==> src/rtl/data_router_pkg.sv <==
// Shared types and widths for the data router sequencer (data_router_ctrl, dr_addr_gen).
package data_router_pkg;

  localparam int unsigned BANKW = 8;
  localparam int unsigned ROWW  = 8;
  localparam int unsigned COLW  = 28;

  typedef enum logic [1:0] {
    RR = 2'b00,
    BR = 2'b01,
    RP = 2'b10,
    NE = 2'b11
  } rpsel_e;

  typedef enum logic [1:0] {
    S_IDLE     = 2'b00,
    S_WAIT_BLK = 2'b01,
    S_ISSUE    = 2'b10,
    S_DONE     = 2'b11
  } ctrl_state_e;

  // Router address payload presented alongside rpsel
  typedef struct packed {
    logic [BANKW-1:0] bank;
    logic [ROWW-1:0]  row;
    logic [COLW-1:0]  col;
  } rtr_addr_t;

  // Counter width for a 0..n-1 range; never narrower than one bit
  function automatic int unsigned cnt_w(input int unsigned n);
    return (n > 1) ? $clog2(n) : 1;
  endfunction

endpackage

==> src/rtl/dr_addr_gen.sv <==
// Nested bank/row/col counters walking one router block in the selected rpsel mode.
module dr_addr_gen
  import data_router_pkg::*;
#(
  parameter int unsigned POY    = 3,
  parameter int unsigned BUFH   = 3,
  parameter int unsigned BUFW   = 32,
  parameter int unsigned KSIZE  = 3,
  parameter int unsigned STRIDE = 1
) (
  input  logic      clk,
  input  logic      rst_n,
  input  rpsel_e    mode,
  input  logic      step,
  input  logic      clr,
  output rtr_addr_t addr,
  output logic      last
);

  localparam int unsigned BW = cnt_w(POY);
  localparam int unsigned RW = cnt_w(BUFH);
  localparam int unsigned CW = cnt_w(BUFW);

  localparam logic [BW-1:0] BANK_MAX   = BW'(POY - 1);
  localparam logic [RW-1:0] ROW_MAX    = RW'(BUFH - 1);
  localparam logic [RW-1:0] ROW_MAX_RR = RW'(KSIZE - 1);

  logic [BW-1:0] bank_q, bank_d;
  logic [RW-1:0] row_q, row_d;
  logic [CW-1:0] col_q, col_d;
  logic          row_last;
  logic          col_last;

  // End-of-range detection and next counter values
  always_comb begin
    bank_d   = bank_q;
    row_d    = row_q;
    col_d    = col_q;
    row_last = (mode == RR) ? (row_q == ROW_MAX_RR) : (row_q == ROW_MAX);
    col_last = (32'(col_q) + STRIDE) >= BUFW;
    case (mode)
      BR:      last = row_last && (bank_q == BANK_MAX);
      RP:      last = row_last && col_last;
      default: last = row_last;
    endcase

    if (clr || (step && last)) begin
      bank_d = '0;
      row_d  = '0;
      col_d  = '0;
    end else if (step) begin
      case (mode)
        BR: begin
          if (row_last) begin
            row_d  = '0;
            bank_d = bank_q + BW'(1);
          end else begin
            row_d = row_q + RW'(1);
          end
        end
        RP: begin
          if (col_last) begin
            col_d = '0;
            row_d = row_q + RW'(1);
          end else begin
            col_d = CW'(32'(col_q) + STRIDE);
          end
        end
        default: row_d = row_q + RW'(1);
      endcase
    end
  end

  always_ff @(posedge clk or negedge rst_n) begin
    if (!rst_n) begin
      bank_q <= '0;
      row_q  <= '0;
      col_q  <= '0;
    end else begin
      bank_q <= bank_d;
      row_q  <= row_d;
      col_q  <= col_d;
    end
  end

  assign addr.bank = BANKW'(bank_q);
  assign addr.row  = ROWW'(row_q);
  assign addr.col  = COLW'(col_q);

endmodule

==> src/rtl/data_router_ctrl.sv <==
// Data router sequencer: waits for buffer blocks and walks router windows to the PE array.
// Optional perf counters built when DATA_ROUTER_PERF_EN is defined.
module data_router_ctrl
  import data_router_pkg::*;
#(
  parameter int unsigned POY    = 3,
  parameter int unsigned BUFH   = 3,
  parameter int unsigned BUFW   = 32,
  parameter int unsigned KSIZE  = 3,
  parameter int unsigned STRIDE = 1
) (
  input  logic             clk,
  input  logic             rst_n,
  input  logic             start,
  input  logic [1:0]       cfg_mode,
  input  logic [15:0]      cfg_nblk,
  input  logic             blkend,
  input  logic             pe_ready,
  output logic [BANKW-1:0] bank,
  output logic [ROWW-1:0]  row,
  output logic [COLW-1:0]  col,
  output logic [1:0]       rpsel,
  output logic             data_vld,
  output logic             blk_done,
  output logic             layer_done,
  output logic             busy,
  output logic             err_ovf,
  output logic [31:0]      perf_stall,
  output logic [31:0]      perf_beats
);

  ctrl_state_e state_q, state_d;
  rpsel_e      mode_q;
  rpsel_e      rpsel_q;
  logic [15:0] nblk_q;
  logic [15:0] blk_cnt_q;
  logic        pend_q;
  logic        err_q;
  logic        data_vld_q;
  logic        layer_done_q;
  logic        busy_q;
  logic        beat;
  logic        start_acc;
  logic        ag_last;
  rtr_addr_t   ag_addr;

  always_ff @(posedge clk or negedge rst_n) begin
    if (!rst_n) state_q <= S_IDLE;
    else        state_q <= state_d;
  end

  // Next state, beat qualification and last-beat pulse
  always_comb begin
    state_d   = state_q;
    beat      = 1'b0;
    start_acc = 1'b0;
    blk_done  = 1'b0;
    case (state_q)
      S_IDLE: begin
        if (start) begin
          start_acc = 1'b1;
          state_d   = (cfg_nblk == 16'd0) ? S_DONE : S_WAIT_BLK;
        end
      end
      S_WAIT_BLK: begin
        if (blkend || pend_q) state_d = S_ISSUE;
      end
      S_ISSUE: begin
        if (pe_ready) begin
          beat = 1'b1;
          if (ag_last) begin
            blk_done = 1'b1;
            state_d  = (blk_cnt_q == nblk_q - 16'd1) ? S_DONE : S_WAIT_BLK;
          end
        end
      end
      S_DONE:  state_d = S_IDLE;
      default: state_d = S_IDLE;
    endcase
  end

  // Layer configuration and block count
  always_ff @(posedge clk or negedge rst_n) begin
    if (!rst_n) begin
      mode_q    <= RR;
      nblk_q    <= '0;
      blk_cnt_q <= '0;
    end else begin
      if (start_acc) begin
        mode_q    <= (cfg_mode == 2'b11) ? RR : rpsel_e'(cfg_mode);
        nblk_q    <= cfg_nblk;
        blk_cnt_q <= '0;
      end else if (blk_done) begin
        blk_cnt_q <= blk_cnt_q + 16'd1;
      end
    end
  end

  // A blkend seen in WAIT_BLK is consumed by the transition; elsewhere it is queued once
  always_ff @(posedge clk or negedge rst_n) begin
    if (!rst_n) begin
      pend_q <= 1'b0;
      err_q  <= 1'b0;
    end else begin
      if (state_q == S_WAIT_BLK) begin
        pend_q <= blkend && pend_q;
      end else if (blkend) begin
        pend_q <= 1'b1;
        if (pend_q) err_q <= 1'b1;
      end
      if (start_acc && (cfg_mode == 2'b11)) err_q <= 1'b1;
    end
  end

  always_ff @(posedge clk or negedge rst_n) begin
    if (!rst_n) begin
      data_vld_q   <= 1'b0;
      layer_done_q <= 1'b0;
      busy_q       <= 1'b0;
      rpsel_q      <= RR;
    end else begin
      data_vld_q   <= beat;
      layer_done_q <= (state_d == S_DONE);
      busy_q       <= (state_d != S_IDLE);
      rpsel_q      <= (state_d == S_ISSUE) ? mode_q : RR;
    end
  end

  // Counters idle at zero outside ISSUE, so the addresses read zero there
  dr_addr_gen #(
    .POY    (POY),
    .BUFH   (BUFH),
    .BUFW   (BUFW),
    .KSIZE  (KSIZE),
    .STRIDE (STRIDE)
  ) u_addr_gen (
    .clk   (clk),
    .rst_n (rst_n),
    .mode  (mode_q),
    .step  (beat),
    .clr   (state_q != S_ISSUE),
    .addr  (ag_addr),
    .last  (ag_last)
  );

  assign bank       = ag_addr.bank;
  assign row        = ag_addr.row;
  assign col        = ag_addr.col;
  assign rpsel      = rpsel_q;
  assign data_vld   = data_vld_q;
  assign layer_done = layer_done_q;
  assign busy       = busy_q;
  assign err_ovf    = err_q;

`ifdef DATA_ROUTER_PERF_EN
  logic [31:0] stall_q;
  logic [31:0] beats_q;

  always_ff @(posedge clk or negedge rst_n) begin
    if (!rst_n) begin
      stall_q <= '0;
      beats_q <= '0;
    end else if (start_acc) begin
      stall_q <= '0;
      beats_q <= '0;
    end else begin
      if ((state_q == S_ISSUE) && !pe_ready && (stall_q != '1)) stall_q <= stall_q + 32'd1;
      if (beat && (beats_q != '1)) beats_q <= beats_q + 32'd1;
    end
  end

  assign perf_stall = stall_q;
  assign perf_beats = beats_q;
`else
  assign perf_stall = '0;
  assign perf_beats = '0;
`endif

endmodule
==> config.mk <==
export PLATFORM = asap7
export DESIGN_NAME = data_router_ctrl
export DESIGN_NICKNAME = d
export VERILOG_FILES = /design/src/rtl/data_router_pkg.sv /design/src/rtl/dr_addr_gen.sv /design/src/rtl/data_router_ctrl.sv
export SDC_FILE = /design/constraint.sdc
export NUM_CORES = 1
export LEC_CHECK = 0
export BUFFER_PORTS_ARGS = -buffer_cell BUFx2_ASAP7_75t_R
export CAP_MARGIN = 20
export CORE_AREA = 1 1 13.3 9.8
export CORNER = WC
export CTS_BUF_LIST = BUFx16f_ASAP7_75t_R
export DETAILED_ROUTE_END_ITERATION = 8
export DIE_AREA = 0 0 14.3 10.8
export PLACE_DENSITY = 0.87
export SYNTH_ARGS = -nofsm -noshare
export SYNTH_HDL_FRONTEND = slang
export SYNTH_SLANG_ARGS = --single-unit
==> constraint.sdc <==
# times in ps, capacitances in fF
create_clock -name clk -period 730 [get_ports clk]
set_clock_uncertainty 15 [all_clocks]
set_input_delay 219 -clock clk [delete_from_list [all_inputs] [get_ports clk]]
set_output_delay 219 -clock clk [all_outputs]
set_load 10 [all_outputs]
==> asap7_excerpts/config.mk <==
# Excerpt of asap7/config.mk
# The design's config.mk overrides what is set with ?=.
export DONT_USE_CELLS          = *x1p*_ASAP7* *xp*_ASAP7*
export DONT_USE_CELLS          += SDF* ICG*
export IO_PLACER_H             ?= M4
export IO_PLACER_V             ?= M5
export PLACE_DENSITY ?= 0.60
export MIN_ROUTING_LAYER       ?= M2
export MIN_CLK_ROUTING_LAYER   ?= M4
export MAX_ROUTING_LAYER       ?= M7
==> asap7_excerpts/tech.lef <==
# Excerpt of asap7/lef/asap7_tech_1x_201209.lef
LAYER M2
  TYPE ROUTING ;
  DIRECTION HORIZONTAL ;
  WIDTH 0.018 ;
  PITCH 0.045 0.036 ;
END M2
LAYER M3
  TYPE ROUTING ;
  DIRECTION VERTICAL ;
  PITCH 0.036 ;
  WIDTH 0.018 ;
END M3
LAYER M4
  TYPE ROUTING ;
  DIRECTION HORIZONTAL ;
  PITCH 0.048 ;
  WIDTH 0.024 ;
END M4
LAYER M5
  TYPE ROUTING ;
  DIRECTION VERTICAL ;
  PITCH 0.048 ;
  WIDTH 0.024 ;
END M5
LAYER M6
  TYPE ROUTING ;
  DIRECTION HORIZONTAL ;
  PITCH 0.064 ;
  WIDTH 0.032 ;
END M6
LAYER M7
  TYPE ROUTING ;
  DIRECTION VERTICAL ;
  PITCH 0.064 ;
  WIDTH 0.032 ;
  TYPE ROUTING ;
  DIRECTION VERTICAL ;
END M7
# Excerpt of asap7/lef/asap7sc7p5t_28_R_1x_220121a.lef
SITE asap7sc7p5t
  CLASS CORE ;
  SIZE 0.054 BY 0.270 ;
END asap7sc7p5t
==> asap7_excerpts/setRC.tcl <==
# Excerpt of asap7/setRC.tcl
# kohm/um and fF/um, for estimates until the routed wires are extracted.
set_layer_rc -layer M2 -resistance 4.62311E-02 -capacitance 1.84542E-01
set_layer_rc -layer M3 -resistance 3.63251E-02 -capacitance 1.53955E-01
set_layer_rc -layer M4 -resistance 2.03083E-02 -capacitance 1.89434E-01
set_layer_rc -layer M5 -resistance 1.93005E-02 -capacitance 1.71593E-01
set_layer_rc -layer M6 -resistance 1.18619E-02 -capacitance 1.76146E-01
set_layer_rc -layer M7 -resistance 1.25311E-02 -capacitance 1.47030E-01
set_wire_rc -signal -resistance 3.23151E-02 -capacitance 1.73323E-01
set_wire_rc -clock -resistance 5.13971E-02 -capacitance 1.44549E-01
==> asap7_excerpts/cells.lib <==
/* Parts of the Liberty data used for synthesis and timing (excerpt, values as in the source). It
   holds, for a selection of cell families, the type with the most instances after synthesis of the
   first run. Some cells of the worst setup path after layout of the first run are included. Some of
   that path's arcs have their delay table, with only the index points near the path's slews and
   loads. All files have the units and conditions of the first. Everything else is left out. */
/* asap7/lib/NLDM/asap7sc7p5t_AO_RVT_SS_nldm_211120.lib.gz */
library (asap7sc7p5t_AO_RVT_SS_nldm_211120) {
  delay_model : table_lookup;
  capacitive_load_unit (1,ff);
  leakage_power_unit : "1pW";
  time_unit : "1ps";
  voltage_unit : "1V";
  nom_temperature : 100;
  nom_voltage : 0.63;
  operating_conditions (PVT_0P63V_100C) {
    process : 1;
    temperature : 100;
    voltage : 0.63;
  }
  cell (AO21x1_ASAP7_75t_R) {
    area : 0.08748;
    leakage_power () {
      value : 1595.57;
    }
    pin (Y) {
      direction : output;
      function : "(A1 * A2) + (B)";
    }
    pin (A1) {
      direction : input;
      capacitance : 0.514506;
      rise_capacitance : 0.514506;
      fall_capacitance : 0.50706;
    }
    pin (A2) {
      direction : input;
      capacitance : 0.528252;
      rise_capacitance : 0.528014;
      fall_capacitance : 0.528252;
    }
    pin (B) {
      direction : input;
      capacitance : 0.529141;
      rise_capacitance : 0.525341;
      fall_capacitance : 0.529141;
    }
  }
}
/* asap7/lib/NLDM/asap7sc7p5t_INVBUF_RVT_SS_nldm_220122.lib.gz */
library (asap7sc7p5t_INVBUF_RVT_SS_nldm_211120) {
  lu_table_template (delay_template_7x7_x1) {
    variable_1 : input_net_transition;
    variable_2 : total_output_net_capacitance;
  }
  cell (BUFx2_ASAP7_75t_R) {
    area : 0.0729;
    leakage_power () {
      value : 1885.9;
    }
    pin (Y) {
      direction : output;
      function : "A";
      timing () {
        related_pin : "A";
        timing_sense : positive_unate;
        timing_type : combinational;
        cell_rise (delay_template_7x7_x1) {
          index_1 ("5, 10, 20, 40");
          index_2 ("1.44, 2.88, 5.76, 11.52");
          values ( \
            "24.4071, 29.7048, 39.3654, 58.0474", \
            "26.3042, 31.6256, 41.1868, 59.9505", \
            "29.897, 35.1704, 44.8399, 63.53", \
            "36.702, 41.9959, 51.6744, 70.2806" \
          );
        }
      }
    }
    pin (A) {
      direction : input;
      capacitance : 0.5065;
      rise_capacitance : 0.5065;
      fall_capacitance : 0.506375;
    }
  }
  cell (INVx1_ASAP7_75t_R) {
    area : 0.04374;
    leakage_power () {
      value : 707.158;
    }
    pin (Y) {
      direction : output;
      function : "!A";
    }
    pin (A) {
      direction : input;
      capacitance : 0.578766;
      rise_capacitance : 0.578766;
      fall_capacitance : 0.578112;
    }
  }
  cell (INVx2_ASAP7_75t_R) {
    area : 0.05832;
    pin (Y) {
      direction : output;
      function : "!A";
      timing () {
        related_pin : "A";
        timing_sense : negative_unate;
        timing_type : combinational;
        cell_rise (delay_template_7x7_x1) {
          index_1 ("10, 20, 40, 80");
          index_2 ("1.44, 2.88, 5.76");
          values ( \
            "10.9434, 15.7006, 24.985", \
            "14.43, 19.3887, 28.6687", \
            "19.1038, 26.0429, 36.1645", \
            "25.2373, 34.8508, 49.1032" \
          );
        }
      }
    }
    pin (A) {
      direction : input;
      capacitance : 1.10936;
      rise_capacitance : 1.10936;
      fall_capacitance : 1.10765;
    }
  }
}
/* asap7/lib/NLDM/asap7sc7p5t_SEQ_RVT_SS_nldm_220123.lib */
library (asap7sc7p5t_SEQ_RVT_SS_nldm_220123) {
  cell (DFFASRHQNx1_ASAP7_75t_R) {
    area : 0.37908;
    leakage_power () {
      value : 4004.39;
    }
    pin (QN) {
      direction : output;
      function : "IQN";
    }
    pin (CLK) {
      direction : input;
      capacitance : 0.433982;
      rise_capacitance : 0.433982;
      fall_capacitance : 0.433396;
    }
    pin (D) {
      direction : input;
      capacitance : 0.527811;
      rise_capacitance : 0.527811;
      fall_capacitance : 0.521693;
    }
    pin (RESETN) {
      direction : input;
      capacitance : 0.704025;
      rise_capacitance : 0.704025;
      fall_capacitance : 0.701066;
    }
    pin (SETN) {
      direction : input;
      capacitance : 1.02641;
      rise_capacitance : 1.02641;
      fall_capacitance : 1.0259;
    }
    ff (IQN,IQNN) {
      clear : "!SETN";
      clocked_on : "CLK";
      next_state : "!D";
      preset : "!RESETN";
    }
  }
}
/* asap7/lib/NLDM/asap7sc7p5t_SIMPLE_RVT_SS_nldm_211120.lib.gz */
library (asap7sc7p5t_SIMPLE_RVT_SS_nldm_211120) {
  lu_table_template (delay_template_7x7_x1) {
    variable_1 : input_net_transition;
    variable_2 : total_output_net_capacitance;
  }
  cell (AND3x1_ASAP7_75t_R) {
    area : 0.08748;
    leakage_power () {
      value : 1507.8;
    }
    pin (Y) {
      direction : output;
      function : "(A * B * C)";
    }
    pin (A) {
      direction : input;
      capacitance : 0.548668;
      rise_capacitance : 0.547046;
      fall_capacitance : 0.548668;
    }
    pin (B) {
      direction : input;
      capacitance : 0.511133;
      rise_capacitance : 0.511133;
      fall_capacitance : 0.501984;
    }
    pin (C) {
      direction : input;
      capacitance : 0.510343;
      rise_capacitance : 0.510343;
      fall_capacitance : 0.499426;
    }
  }
  cell (NAND2x1_ASAP7_75t_R) {
    area : 0.08748;
    pin (Y) {
      direction : output;
      function : "(!A) + (!B)";
      timing () {
        related_pin : "B";
        timing_sense : negative_unate;
        timing_type : combinational;
        cell_fall (delay_template_7x7_x1) {
          index_1 ("10, 20, 40, 80");
          index_2 ("1.44, 2.88, 5.76");
          values ( \
            "13.9157, 20.2713, 32.9274", \
            "17.3212, 23.6727, 36.3268", \
            "22.6604, 30.5918, 43.5317", \
            "29.4689, 40.4363, 56.6554" \
          );
        }
      }
    }
    pin (A) {
      direction : input;
      capacitance : 0.924899;
      rise_capacitance : 0.924899;
      fall_capacitance : 0.89242;
    }
    pin (B) {
      direction : input;
      capacitance : 0.924444;
      rise_capacitance : 0.924352;
      fall_capacitance : 0.924444;
    }
  }
  cell (OR3x1_ASAP7_75t_R) {
    area : 0.08748;
    pin (Y) {
      direction : output;
      function : "(A) + (B) + (C)";
      timing () {
        related_pin : "C";
        timing_sense : positive_unate;
        timing_type : combinational;
        cell_fall (delay_template_7x7_x1) {
          index_1 ("10, 20, 40");
          index_2 ("0.72, 1.44, 2.88, 5.76");
          values ( \
            "44.2832, 49.8127, 58.8612, 74.3498", \
            "46.2898, 51.8108, 60.8392, 76.32", \
            "49.9615, 55.4759, 64.4735, 79.9924" \
          );
        }
      }
    }
    pin (A) {
      direction : input;
      capacitance : 0.549179;
      rise_capacitance : 0.549179;
      fall_capacitance : 0.548439;
    }
    pin (B) {
      direction : input;
      capacitance : 0.510903;
      rise_capacitance : 0.504309;
      fall_capacitance : 0.510903;
    }
    pin (C) {
      direction : input;
      capacitance : 0.511424;
      rise_capacitance : 0.50249;
      fall_capacitance : 0.511424;
    }
  }
  cell (OR4x1_ASAP7_75t_R) {
    area : 0.10206;
    pin (Y) {
      direction : output;
      function : "(A) + (B) + (C) + (D)";
      timing () {
        related_pin : "D";
        timing_sense : positive_unate;
        timing_type : combinational;
        cell_fall (delay_template_7x7_x1) {
          index_1 ("10, 20, 40");
          index_2 ("1.44, 2.88, 5.76");
          values ( \
            "64.2198, 74.318, 91.0416", \
            "66.0229, 76.118, 92.8381", \
            "69.2171, 79.3043, 96.0238" \
          );
        }
      }
    }
    pin (A) {
      direction : input;
      capacitance : 0.553988;
      rise_capacitance : 0.553988;
      fall_capacitance : 0.55117;
    }
    pin (B) {
      direction : input;
      capacitance : 0.50988;
      rise_capacitance : 0.503481;
      fall_capacitance : 0.50988;
    }
    pin (C) {
      direction : input;
      capacitance : 0.505853;
      rise_capacitance : 0.497947;
      fall_capacitance : 0.505853;
    }
    pin (D) {
      direction : input;
      capacitance : 0.524946;
      rise_capacitance : 0.515291;
      fall_capacitance : 0.524946;
    }
  }
}
* After elaboration in Yosys (flattened, before gate mapping)
Cells that the tools add are included.
Operators by class: $add $sub $neg 5, magnitude comparators 1, equality and inequality tests 14, mux-type cells 38, reduce and logical (&&, ||, !) cells 22
Operators by type and width (count):
- >= comparator 32 x 6 -> 1 bit (second input constant) | 1
- 2-to-1 mux 16 bit | 2
- 2-to-1 mux 2 bit | 16
- 2-to-1 mux 5 bit | 4
- nonzero test 2 bit | 9
- adder 16 x 1 -> 16 bit (second input constant) | 1
- equality test 16 bit | 1
- equality test 2 bit (second input constant) | 8
- logical NOT 16 bit | 1
- subtractor 16 x 1 -> 16 bit (second input constant) | 1
- 2-to-1 mux 1 bit | 13
- case mux 2 bit (4 select lines) | 1
- adder 5 x 1 -> 6 bit (second input constant) | 1
- AND reduction 3 bit | 2
- logical AND 1 bit | 5
- adder 2 x 1 -> 2 bit (second input constant) | 2
- equality test 2 x 1 -> 1 bit (second input constant) | 2
- case mux 2 bit (2 select lines) | 1
- AND reduction 2 bit | 2
- inequality test 3 x 1 -> 1 bit (second input constant) | 1
- logical NOT 2 bit | 1
- logical OR 1 bit | 2
- inequality test 2 x 1 -> 1 bit (second input constant) | 1
- inequality test 2 bit (second input constant) | 1
- case mux 1 bit (2 select lines) | 1
Storage, ports and cells: register bits 52, bits of input ports 23, output and inout bits 115, word-level logic and storage cells 93

* Depth between registers and ports, before layout
Gate-level depths: netlist of the first run.
word-level depth 9, gate-level depth with buffers 9, depth with buffers taken out 7

* Cells and area by module
A second synthesis of the first run with hierarchy kept.
Second synthesis, totals: cells, all modules 409, area total of the unflattened synthesis 52.182 um2
Modules (own cells, without submodules):
- data_router_ctrl | instances 1, cells an instance 313, area each 41.393 um2, sequential area each 16.300 um2
- dr_addr_gen | instances 1, cells an instance 96, area each 10.789 um2, sequential area each 3.412 um2

* Worst setup path after synthesis of the first run
OpenSTA, ideal clock, no wires.
path type input port to output port, start input pe_ready, end output blk_done, arrival 444.3 ps, required time 496.0 ps, slack 51.7 ps, cell stages on the path 5, path buffers 1, path through NAND2x1 OR4x1 OR3x1 BUFx2 INVx2
On the way: longest elaborated chain between the ends 2
RTL lines:
- start: declaration | RTL line data_router_ctrl.sv:18 | input logic pe_ready,
- 2-to-1 mux 1 bit | RTL line data_router_ctrl.sv:69 | if (pe_ready) begin
- 2-to-1 mux 1 bit | RTL line data_router_ctrl.sv:58 | case (state_q)
- end: declaration | RTL line data_router_ctrl.sv:24 | output logic blk_done,
No other way between the ends.

* Worst setup path in the final report of the first run
Ends and elaborated chain as after synthesis.

* Use of the excerpt's cells after synthesis of the first run
Instances and area:
- BUFx2 | count 109, total area 7.946 um2
- DFFASRHQNx1 | count 52, total area 19.712 um2
- INVx1 | count 34, total area 1.487 um2
- AND3x1 | count 31, total area 2.712 um2
- AO21x1 | count 19, total area 1.662 um2
- NAND2x1 | count 15, total area 1.312 um2
- OR3x1 | count 15, total area 1.312 um2
- OR4x1 | count 8, total area 0.816 um2
- INVx2 | count 1, total area 0.058 um2
- other types (27) | count 123, total area 14.580 um2
- total | count 407, total area 51.599 um2

* Cell delays on the worst setup path of the routed design of the first run
Loads are pin plus wire capacitance. Wire resistance can move a delay away from a plain table lookup.
Launch: path type input port to output port, arrival at the input port 219.0 ps
Arc by arc:
- BUFx2 | pins A->Y, edge in and out rise->rise, wire delay to the input 0.0 ps, input slew 0.1 ps, load capacitance 2.44 fF, arc delay 26.2 ps
- NAND2x1 | pins B->Y, edge in and out rise->fall, wire delay to the input 0.1 ps, input slew 23.8 ps, load capacitance 2.70 fF, arc delay 24.1 ps
- OR4x1 | pins D->Y, edge in and out fall->fall, wire delay to the input 0.2 ps, input slew 38.6 ps, load capacitance 2.24 fF, arc delay 74.4 ps
- OR3x1 | pins C->Y, edge in and out fall->fall, wire delay to the input 0.3 ps, input slew 40.0 ps, load capacitance 1.82 fF, arc delay 57.8 ps
- INVx2 | pins A->Y, edge in and out fall->rise, wire delay to the input 0.1 ps, input slew 30.6 ps, load capacitance 1.97 fF, arc delay 19.0 ps
- BUFx2 | pins A->Y, edge in and out rise->rise, wire delay to the input 0.2 ps, input slew 22.6 ps, load capacitance 10.37 fF, arc delay 59.7 ps
End of the path: arrival 482.8 ps, required time 496.0 ps, slack 13.2 ps

==> summary.txt, run 1 <==
Clock network
  – # resized after CTS: 0
  – TritonCTS Buffers: 5
  – Hold_buf cts: 0
  – CTS tree: built
  – Clock Sinks: 52
  – Root Driver: BUFx16f
  – Postcts setup bufs: 0
  – Clock Latency Late Sink: 59 ps
  – # H-tree levels: 2
  – Clock tree buffer depth: 2
  – Clock Pin Slew Worst Setup and Hold Paths: 19 ps

Logic synthesis
  – Top_reg_cell synth: DFFASRHQNx1
  – Flip-flop and latch count after synthesis: 52
  – Post-synth ARST share: 100%
  – Sequential-to-total area share from yosys stat: 38.2%
  – Synthesized cell area: 51.6 um2
  – Syn Area/Cell: 0.127 um2
  – Yosys warns: 1
  – Synth cell types: 36
  – Post-Synthesis Cells: 407

Timing
  – Max-slew violations: 0
  – Worst-margin pin slew: 232 ps
  – Slew HR: 27.4%
  – Tcrit/Tclk final: 98.2%
  – Max Freq: 1400 MHz
  – Number of failing hold endpoints at the final stage: 0
  – Final Setup Violations: 0
  – Unrepaired setup endpoints after global routing: false
  – Setup TNS: 0 ps
  – Min Clock Period, post-route: 717 ps

Min path
  – Hold Crit Class: reg -> reg

Power and ir drop
  – Pwr dens: 5490 mW/mm2
  – Total power: 0.311 mW
  – Leakage: 513 nW
  – Maximum vdd drop: 0.00191 V

GRT
  – M3 usage: 14.7%
  – Global routing's busiest layer: M2
  – M4 usage: 3.69%
  – Remaining global-route overflow: 0
  – GR Util All Layers: 7.95%
  – First-pass GRT wire length: 1580 um
  – Number of global-route vias before repair: 3389
  – Largest net degree at the start of global routing: 35
  – M2 GRT Util: 17.1%

Cells and area
  – Commonest non-fill, non-tap cell in the layout: TIELOx1
  – NumNets Final: 518
  – Post-Layout Cell Count: 559
  – Most frequent cells in the layout: 99 x TIELOx1, 52 x DFFASRHQNx1, 52 x TIEHIx1
  – ANT cells: 0
  – Fillers: 487
  – P&R area growth vs syn: 9.89%
  – Layout cell share with drive strength beyond 1: 22.0%

Routing
  – Vias per cell: 6.52
  – Residual DRC count: 0
  – Via count: 3647
  – TritonRoute pass-1 iters: 3
  – DR WL/cell: 1.84 um
  – Iter 0 DRT Violations: 109
  – WL final: 1030 um
  – Antenna violation net count after detailed routing: 0

Worst setup path
  – Crit path DAT: 483 ps
  – Buf+Inv Stages, Crit Path: 3
  – Crit-path leading delay family: simple AND/OR/NAND/NOR gates
  – Slowest CP cell: OR4x1
  – Cell mode on critical path: BUFx2
  – Startpoint types: input pin
  – Max incr delay on CP: 74 ps
  – CP Class: in -> out
  – Required @ worst endpoint: 496 ps
  – Cells along the critical path: BUFx2 -> NAND2x1 -> OR4x1 -> OR3x1 -> INVx2 -> BUFx2
  – Setup crit end kind: output pin
  – CP max FO: 3

Place
  – Post-DP HPWL: 815 um
  – RD Place Congestion: 0.568
  – I/O Buffers: 38
  – Placed cells: 552

Status
  – Run status: finished clean

Die
  – Core area: 106 um2
  – Die outline height: 10.8 um
  – Rows: 32
  – IO Count: 138
  – DIE AREA: 154 um2
  – Die Wd: 14.3 um
  – Initial Util: 48.7%

Flow run
  – Total of max-cap violations: 0
==> final timing paths <==
kind                            slack [ps]          from             endpoint  cells after the start
worst max-delay path                    13      pe_ready             blk_done                      6
worst min-delay path                    81     mode_q[0]            mode_q[0]                      1
worst max register to register         137  blk_cnt_q[3]        blk_cnt_q[14]                      7
worst min register to register          81     mode_q[0]            mode_q[0]                      1
max in group asynchronous              354         rst_n  u_addr_gen.row_q[0]                      2
min in group asynchronous              195         rst_n             rpsel[1]                      1
==> cell usage after synthesis (11+ instances only) <==
cell type | count | share of area (%)
NOR2x1 | 14 | 2.4
AND2x2 | 14 | 2.4
NAND2x1 | 15 | 2.5
AND4x1 | 11 | 2.2
BUFx2 | 109 | 15
AO21x1 | 19 | 3.2
INVx1 | 34 | 2.9
AND3x1 | 31 | 5.3
OR3x1 | 15 | 2.5
XOR2x2 | 11 | 3.4
OAI21x1 | 11 | 2.5
DFFASRHQNx1 | 52 | 38
==> registers in the layout (all words and copies together), names as in the netlist, 2 cells and up <==
register,count
mode_q,2
state_q,2
u_addr_gen.row_q,2
u_addr_gen.col_q,5
blk_cnt_q,16
nblk_q,16
u_addr_gen.bank_q,2
rpsel,2
==> cell families after synthesis <==
kind of cell / after synthesis / share of synthesized area [%]
buffers and inverters: 146 / 18.8
and+or+nand+nor: 139 / 26.0
DFF: 52 / 38.2
AOI/OAI and AO/OA: 46 / 9.95
xor gates and xnor gates: 21 / 6.56
other: 2 / 0.170
adders and majority gates: 1 / 0.254
==> per-stage QoR <==
stage          hold WS [ps]  area (um2)  setup WS (ps)  util [%]
5_1_grt                81.0        56.7           8.36      53.5
4_1_cts                79.2        56.7           17.4      53.5
3_5_place_dp           79.2        55.0           20.7      51.9
3_3_place_gp           79.4        55.0           25.3      51.9
6_report               80.7        56.7           13.2      53.5
2_1_floorplan          72.9        58.1           51.7         -
==> power breakdown <==
group / total (mW) / switching (mW) / internal (mW)
combinational: 0.153 / 0.0954 / 0.0569
clock: 0.0618 / 0.0240 / 0.0378
sequential: 0.0965 / 0.0220 / 0.0744
==> layout make-up <==
cell class,instances,area (um2),share of cell area (%)
Multi-Input combinational cell,207,22.1,38.9
Sequential cell,52,19.7,34.8
Tie cell,151,6.60,11.6
Timing Repair Buffer,43,3.15,5.55
Tap cell,64,1.87,3.29
Clock buffer,5,1.60,2.83
Inverter,35,1.55,2.73
Clock inverter,2,0.146,0.257
==> layer usage <==
metal / share of wire [%] / wire [um] / up-vias
M6: 0 / 0 / 0
M7: 0 / 0 / -
M2: 32 / 324 / 1891
M1: - / - / 1282
M5: 8.0 / 82 / 0
M4: 17 / 170 / 89
M3: 44 / 450 / 385
Power figures use the tool's default switching activity.
==> inputs of run 2 (changes only) <==
- CORE_AREA: 1 1 13.3 9.8 -> 1 1 13.4 9.9
- DIE_AREA: 0 0 14.3 10.8 -> 0 0 14.4 10.9
- PLACE_DENSITY: 0.87 -> 0.86
- SYNTH_HIERARCHICAL: unset -> 1
- SYNTH_MINIMUM_KEEP_SIZE: unset -> 0
==> summary.txt, run 2 <==
Clock network
  – Clock Sinks: 52
  – Root Driver: BUFx16f
  – TritonCTS Buffers: 5
  – Clock Pin Slew Worst Setup and Hold Paths: 18 ps
  – Hold_buf cts: 0
  – Clock Latency Late Sink: 57 ps
  – CTS tree: built
  – # H-tree levels: 2
  – Clock tree buffer depth: 2

Routing
  – Antenna violation net count after detailed routing: 0
  – Iter 0 DRT Violations: 115
  – DR WL M3: 450 um
  – Residual DRC count: 0
  – DR WL/cell: 1.74 um
  – WL final: 984 um
  – TritonRoute pass-1 iters: 4
  – Vias per cell: 6.27
  – M4 WL: 152 um
  – M2 Wirelength: 325 um
  – Via count: 3557

Die
  – Die outline height: 10.9 um
  – Initial Util: 48.8%
  – Die Wd: 14.4 um
  – DIE AREA: 157 um2
  – Core area: 107 um2
  – IO Count: 138
  – Rows: 32

Worst setup path
  – Cells along the critical path: OR5x1 -> NAND3x1 -> AND4x2 -> NAND2x1 -> OR3x1 -> INVx1 -> BUFx6f
  – Max incr delay on CP: 91 ps
  – Reg2Reg Depth: 10
  – Setup crit end kind: output pin
  – Buf+Inv Stages, Crit Path: 2
  – CP Class: reg -> out
  – Total stage count of the critical path: 7
  – Crit path DAT: 485 ps
  – Slowest CP cell: DFFASRHQNx1
  – Required @ worst endpoint: 496 ps
  – Startpoint types: register
  – CP max FO: 3
  – Crit-path leading delay family: simple AND/OR/NAND/NOR gates
  – RR Endpoint: blk_cnt_q[10]
  – Worst R2R Start: u_addr_gen/col_q[4]
  – R2R setup slack: 35 ps

Timing
  – Tcrit/Tclk final: 98.5%
  – Setup TNS: 0 ps
  – Slew HR: 26.9%
  – Max Freq: 1390 MHz
  – Final Setup Violations: 0
  – Number of failing hold endpoints at the final stage: 0
  – Max-slew violations: 0
  – Fin Hold WS: 73.9 ps
  – Min Clock Period, post-route: 719 ps
  – Worst-margin pin slew: 234 ps

Min path
  – Hold Crit Class: reg -> reg
  – Hold Startpoint: mode_q[0]
  – Worst hold path cell count: 1
  – WHS Endpoint: rpsel[0]

Cells and area
  – ANT cells: 0
  – Fillers: 498
  – P&R area growth vs syn: 10.8%
  – Layout cell share with drive strength beyond 1: 25.4%
  – NumNets Final: 525
  – Final Util: 54.1%
  – Largest regs: blk_cnt_q (16), nblk_q (16), u_addr_gen/col_q (5)
  – Commonest non-fill, non-tap cell in the layout: TIELOx1
  – Most frequent cells in the layout: 99 x TIELOx1, 52 x DFFASRHQNx1, 52 x TIEHIx1

Power and ir drop
  – Switching Fraction: 44.4%
  – Leakage: 548 nW
  – Total power: 0.302 mW
  – Sequential power share: 30.7%
  – Comb power frac: 48.3%
  – Clock share of power: 21.0%
  – Internal: 0.168 mW
  – Maximum vdd drop: 0.00165 V
  – Pwr dens: 5230 mW/mm2
  – P_sw: 0.134 mW

GRT
  – Remaining global-route overflow: 0
  – Largest net degree at the start of global routing: 36
  – First-pass GRT wire length: 1560 um
  – Number of global-route vias before repair: 3279
  – GR Util All Layers: 7.55%

Logic synthesis
  – Synth cell types: 37
  – Post-synthesis xor/xnor area fraction: 8.97%
  – Syn Area/Cell: 0.128 um2
  – Main combinational cell family by area after synthesis: simple AND/OR/NAND/NOR gates
  – Synthesized cell area: 52.2 um2
  – Adder-cell share of the synthesized area: 0.251%
  – Post-Synthesis Cells: 409
  – Compound-cell area share of the yosys netlist: 9.92%
  – Most common cell in the netlist: BUFx2
  – Synth area leader: DFFASRHQNx1
  – Post-synth ARST share: 100%
  – Post-synthesis simple-gate area fraction: 23.9%
  – Sequential-to-total area share from yosys stat: 37.8%
  – Flip-flop and latch count after synthesis: 52
  – Top_reg_cell synth: DFFASRHQNx1
  – Yosys warns: 33
  – Commonest cells in the netlist: 106 x BUFx2, 52 x DFFASRHQNx1, 35 x INVx1
  – Synth area leaders: DFFASRHQNx1 38%, BUFx2 15%, XNOR2x2 5.8%
  – Top-area cell type share of the netlist area: 37.8%

Status
  – Run status: finished clean

Place
  – I/O Buffers: 38
  – RD Place Congestion: 0.639
  – Post-DP HPWL: 796 um

Flow run
  – Total of max-cap violations: 0
==> run 2: cell types whose count changed after synthesis, sizes merged, moves of 4 or more <==
cell / before / now
OAI21: 11 / 7
XNOR2: 10 / 21
AO21: 19 / 24
OR2: 10 / 6
AND3: 31 / 25
NOR2: 14 / 18
==> run 2: cells by family after synthesis <==
group / after synthesis
AO/OA/AOI/OAI: 49
XOR/XNOR: 29
adder cells (fa/ha/maj): 1
buffers and inverters: 147
flip-flops: 52
other: 4
AND/OR/NAND/NOR: 127
==> run 2: area by class of cell <==
| class | instances | area, um2 | share of cell area, % |
|---|---|---|---|
| clock buffer | 5 | 1.60 | 2.77 |
| timing repair buffer | 49 | 3.67 | 6.35 |
| inverter | 37 | 1.68 | 2.90 |
| clock inverter | 3 | 0.233 | 0.403 |
| tie | 151 | 6.60 | 11.4 |
| multi-input combinational | 206 | 22.5 | 38.8 |
| sequential | 52 | 19.7 | 34.1 |
| tap | 64 | 1.87 | 3.23 |
==> run 2: repair_timing <==
action                     4_1_cts  5_1_grt
gates resized for setup          3        2
setup endpoints to repair        1        1
setup buffers                    0        2
pin swaps                        0        1
==> run 2: stage by stage <==
step | setup WS (ps) | std cells | area, um2
2_1_floorplan | 2.64 | 556 | 58.6
3_3_place_gp | 38.6 | 557 | 55.8
3_5_place_dp | 25.8 | 557 | 55.8
4_1_cts | 0.752 | 565 | 57.6
5_1_grt | -1.88 | 567 | 57.8
6_report | 10.7 | 567 | 57.8
==> run 2: worst max path at each step <==
stage                              from             to  slack [ps]
detailed placement            mode_q[0]  blk_cnt_q[10]          26
global placement    u_addr_gen/col_q[4]  blk_cnt_q[10]          39
global route        u_addr_gen/col_q[4]       blk_done          -2
CTS                 u_addr_gen/col_q[4]       blk_done         0.8
finish              u_addr_gen/col_q[4]       blk_done          11
floorplan           u_addr_gen/row_q[1]  blk_cnt_q[10]           3
==> run 2: per-layer routing <==
| layer | share of wire (%) | vias up | track usage, % |
|---|---|---|---|
| M4 | 15 | 88 | 2.96 |
| M1 | - | 1280 | - |
| M5 | 5.7 | 0 | 2.84 |
| M2 | 33 | 1842 | 17.5 |
| M7 | 0 | - | 0 |
| M3 | 46 | 347 | 13.9 |
| M6 | 0 | 0 | 0 |
==> run 2: power groups by stage <==
stage	logic, mW	registers (mW)	clock network, mW
2_1_floorplan	0.140	0.0898	0
3_3_place_gp	0.142	0.0929	0
3_5_place_dp	0.144	0.0934	0
4_1_cts	0.145	0.0927	0.0637
5_1_grt	0.151	0.0941	0.0661
6_report	0.146	0.0929	0.0634
==> inputs of run 3 (changes only) <==
- CORE_AREA: 1 1 13.4 9.9 -> 1 1 13.1 9.7
- DIE_AREA: 0 0 14.4 10.9 -> 0 0 14.1 10.7
- PLACE_DENSITY: 0.86 -> 0.89
==> summary.txt, run 3 (same netlist as run 2, synthesis figures left out) <==
Routing
  – Via count: 3529
  – WL final: 984 um
  – Iter 0 DRT Violations: 89
  – Antenna violation net count after detailed routing: 0
  – Vias per cell: 6.26
  – Residual DRC count: 0
  – DR WL/cell: 1.74 um
  – TritonRoute pass-1 iters: 4

Timing
  – Tcrit/Tclk final: 97.9%
  – Setup TNS: 0 ps
  – Slew HR: 26.7%
  – Number of failing hold endpoints at the final stage: 0
  – Worst-margin pin slew: 235 ps
  – Max-slew violations: 0
  – Final Setup Violations: 0
  – Min Clock Period, post-route: 715 ps
  – Unrepaired setup endpoints after global routing: false
  – Max Freq: 1400 MHz

Clock network
  – CTS tree: built
  – Clock Latency Late Sink: 56 ps
  – Clock Sinks: 52
  – Hold_buf cts: 0
  – Root Driver: BUFx16f
  – # H-tree levels: 2
  – TritonCTS Buffers: 5
  – Clock tree buffer depth: 2
  – Clock Pin Slew Worst Setup and Hold Paths: 17 ps

Worst setup path
  – CP max FO: 7
  – Buf+Inv Stages, Crit Path: 2
  – Cells along the critical path: OR5x1 -> NAND3x1 -> AND4x2 -> NAND2x1 -> OR3x1 -> BUFx2 -> OR3x1 -> BUFx2 -> OR3x1 -> OR2x2 -> OAI21x1 -> AND3x1
  – Crit path DAT: 723 ps
  – Max incr delay on CP: 91 ps
  – Cell mode on critical path: OR3x1
  – Crit-path leading delay family: simple AND/OR/NAND/NOR gates
  – Setup crit end kind: register
  – CP Class: reg -> reg
  – Required @ worst endpoint: 738 ps
  – R2R setup slack: 15 ps
  – Slowest CP cell: DFFASRHQNx1
  – Startpoint types: register

Power and ir drop
  – Maximum vdd drop: 0.00173 V
  – Comb power frac: 48.6%
  – Clock share of power: 20.3%
  – P_sw: 0.133 mW
  – Pwr dens: 5220 mW/mm2
  – Internal: 0.167 mW
  – Sequential power share: 31.2%
  – Leakage: 542 nW
  – Switching Fraction: 44.2%

Die
  – Rows: 31
  – DIE AREA: 151 um2
  – IO Count: 138
  – Initial Util: 51.8%
  – Die Wd: 14.1 um
  – Die outline height: 10.7 um
  – Core area: 101 um2

GRT
  – Largest net degree at the start of global routing: 31
  – Remaining global-route overflow: 0
  – GR Util All Layers: 7.87%
  – Number of global-route vias before repair: 3420
  – First-pass GRT wire length: 1530 um

Place
  – Placed cell area: 55.7 um2
  – RD Place Congestion: 0.604
  – I/O Buffers: 38
  – Post-DP HPWL: 801 um

Min path
  – Hold Crit Class: reg -> reg

Status
  – Run status: finished clean

Cells and area
  – Post-route cell area: 57.6 um2
  – Largest regs: blk_cnt_q (16), nblk_q (16), u_addr_gen/col_q (5)
  – Commonest non-fill, non-tap cell in the layout: TIELOx1
  – P&R area growth vs syn: 10.4%
  – Layout cell share with drive strength beyond 1: 24.9%
  – Most frequent cells in the layout: 99 x TIELOx1, 52 x DFFASRHQNx1, 52 x TIEHIx1
  – ANT cells: 0
  – NumNets Final: 524

Flow run
  – Total of max-cap violations: 0
-- run 3: changes by cell type in the layout (fill, tap and decap cells not counted) --
| cell | change |
|---|---|
| INVx1 | +3 |
| INVx2 | -1 |
| OR3x2 | +1 |
| OR3x1 | -1 |
| BUFx3 | -1 |
| INVx4 | -2 |
-- run 3: final cells by class --
class | count | area, um2
Fill cell | 498 | 43.2
Multi-Input combinational cell | 206 | 22.5
Sequential cell | 52 | 19.7
Tie cell | 151 | 6.60
Timing Repair Buffer | 48 | 3.59
Tap cell | 62 | 1.81
Inverter | 37 | 1.66
Clock buffer | 5 | 1.60
Clock inverter | 3 | 0.146
-- run 3: stage by stage --
stage	power, mW	util, %	setup WS [ps]	hold slack, ps	cells
6_report	0.300	57.2	15.1	75.0	564
5_1_grt	0.308	57.2	2.73	76.8	564
4_1_cts	0.299	57.1	16.7	74.6	564
3_5_place_dp	0.238	55.2	31.7	76.1	555
3_3_place_gp	0.235	55.2	37.8	73.6	555
2_1_floorplan	0.229	-	2.64	67.8	556
-- run 3: power groups by stage --
stage | Clock, mW | Sequential (mW) | Combinational (mW)
after global placement | 0 | 0.0934 | 0.142
after detailed placement | 0 | 0.0938 | 0.144
final | 0.0609 | 0.0936 | 0.146
after global routing | 0.0624 | 0.0948 | 0.151
after CTS | 0.0609 | 0.0932 | 0.145
after floorplan | 0 | 0.0898 | 0.140
-- run 3: repair_timing --
| action | 4_1_cts | 5_1_grt |
|---|---|---|
| pin swaps | 1 | 0 |
| setup buffers | 1 | 0 |
| resized for setup | 4 | 1 |
| setup endpoints to repair | 1 | 1 |
-- run 3: path summary, 6_finish.rpt --
check                               startpoint                   to  depth (start not counted)
setup reg to reg           u_addr_gen/col_q[4]        blk_cnt_q[15]                         12
max in group asynchronous                rst_n           nblk_q[14]                          2
min in group asynchronous                rst_n  u_addr_gen/row_q[1]                          1
hold / removal                       mode_q[0]             rpsel[0]                          1
hold reg to reg                      mode_q[0]             rpsel[0]                          1
setup / recovery           u_addr_gen/col_q[4]        blk_cnt_q[15]                         12
-- run 3: worst register-to-register path: cells and delay by family (launching register included) --
| kind | cells | stage delay, ps |
|---|---|---|
| flip-flops | 1 | 91 |
| buffers and inverters | 2 | 88 |
| AND/OR/NAND/NOR | 9 | 468 |
| AO/OA/AOI/OAI | 1 | 20 |
-- run 3: per-layer routing --
| layer | global-route usage, % | wire length [um] | up-vias |
|---|---|---|---|
| M4 | 3.60 | 152 | 86 |
| M7 | 0 | 0 | - |
| M3 | 14.0 | 419 | 344 |
| M1 | - | - | 1278 |
| M6 | 0 | 0 | 0 |
| M5 | 3.94 | 79 | 0 |
| M2 | 17.5 | 332 | 1821 |
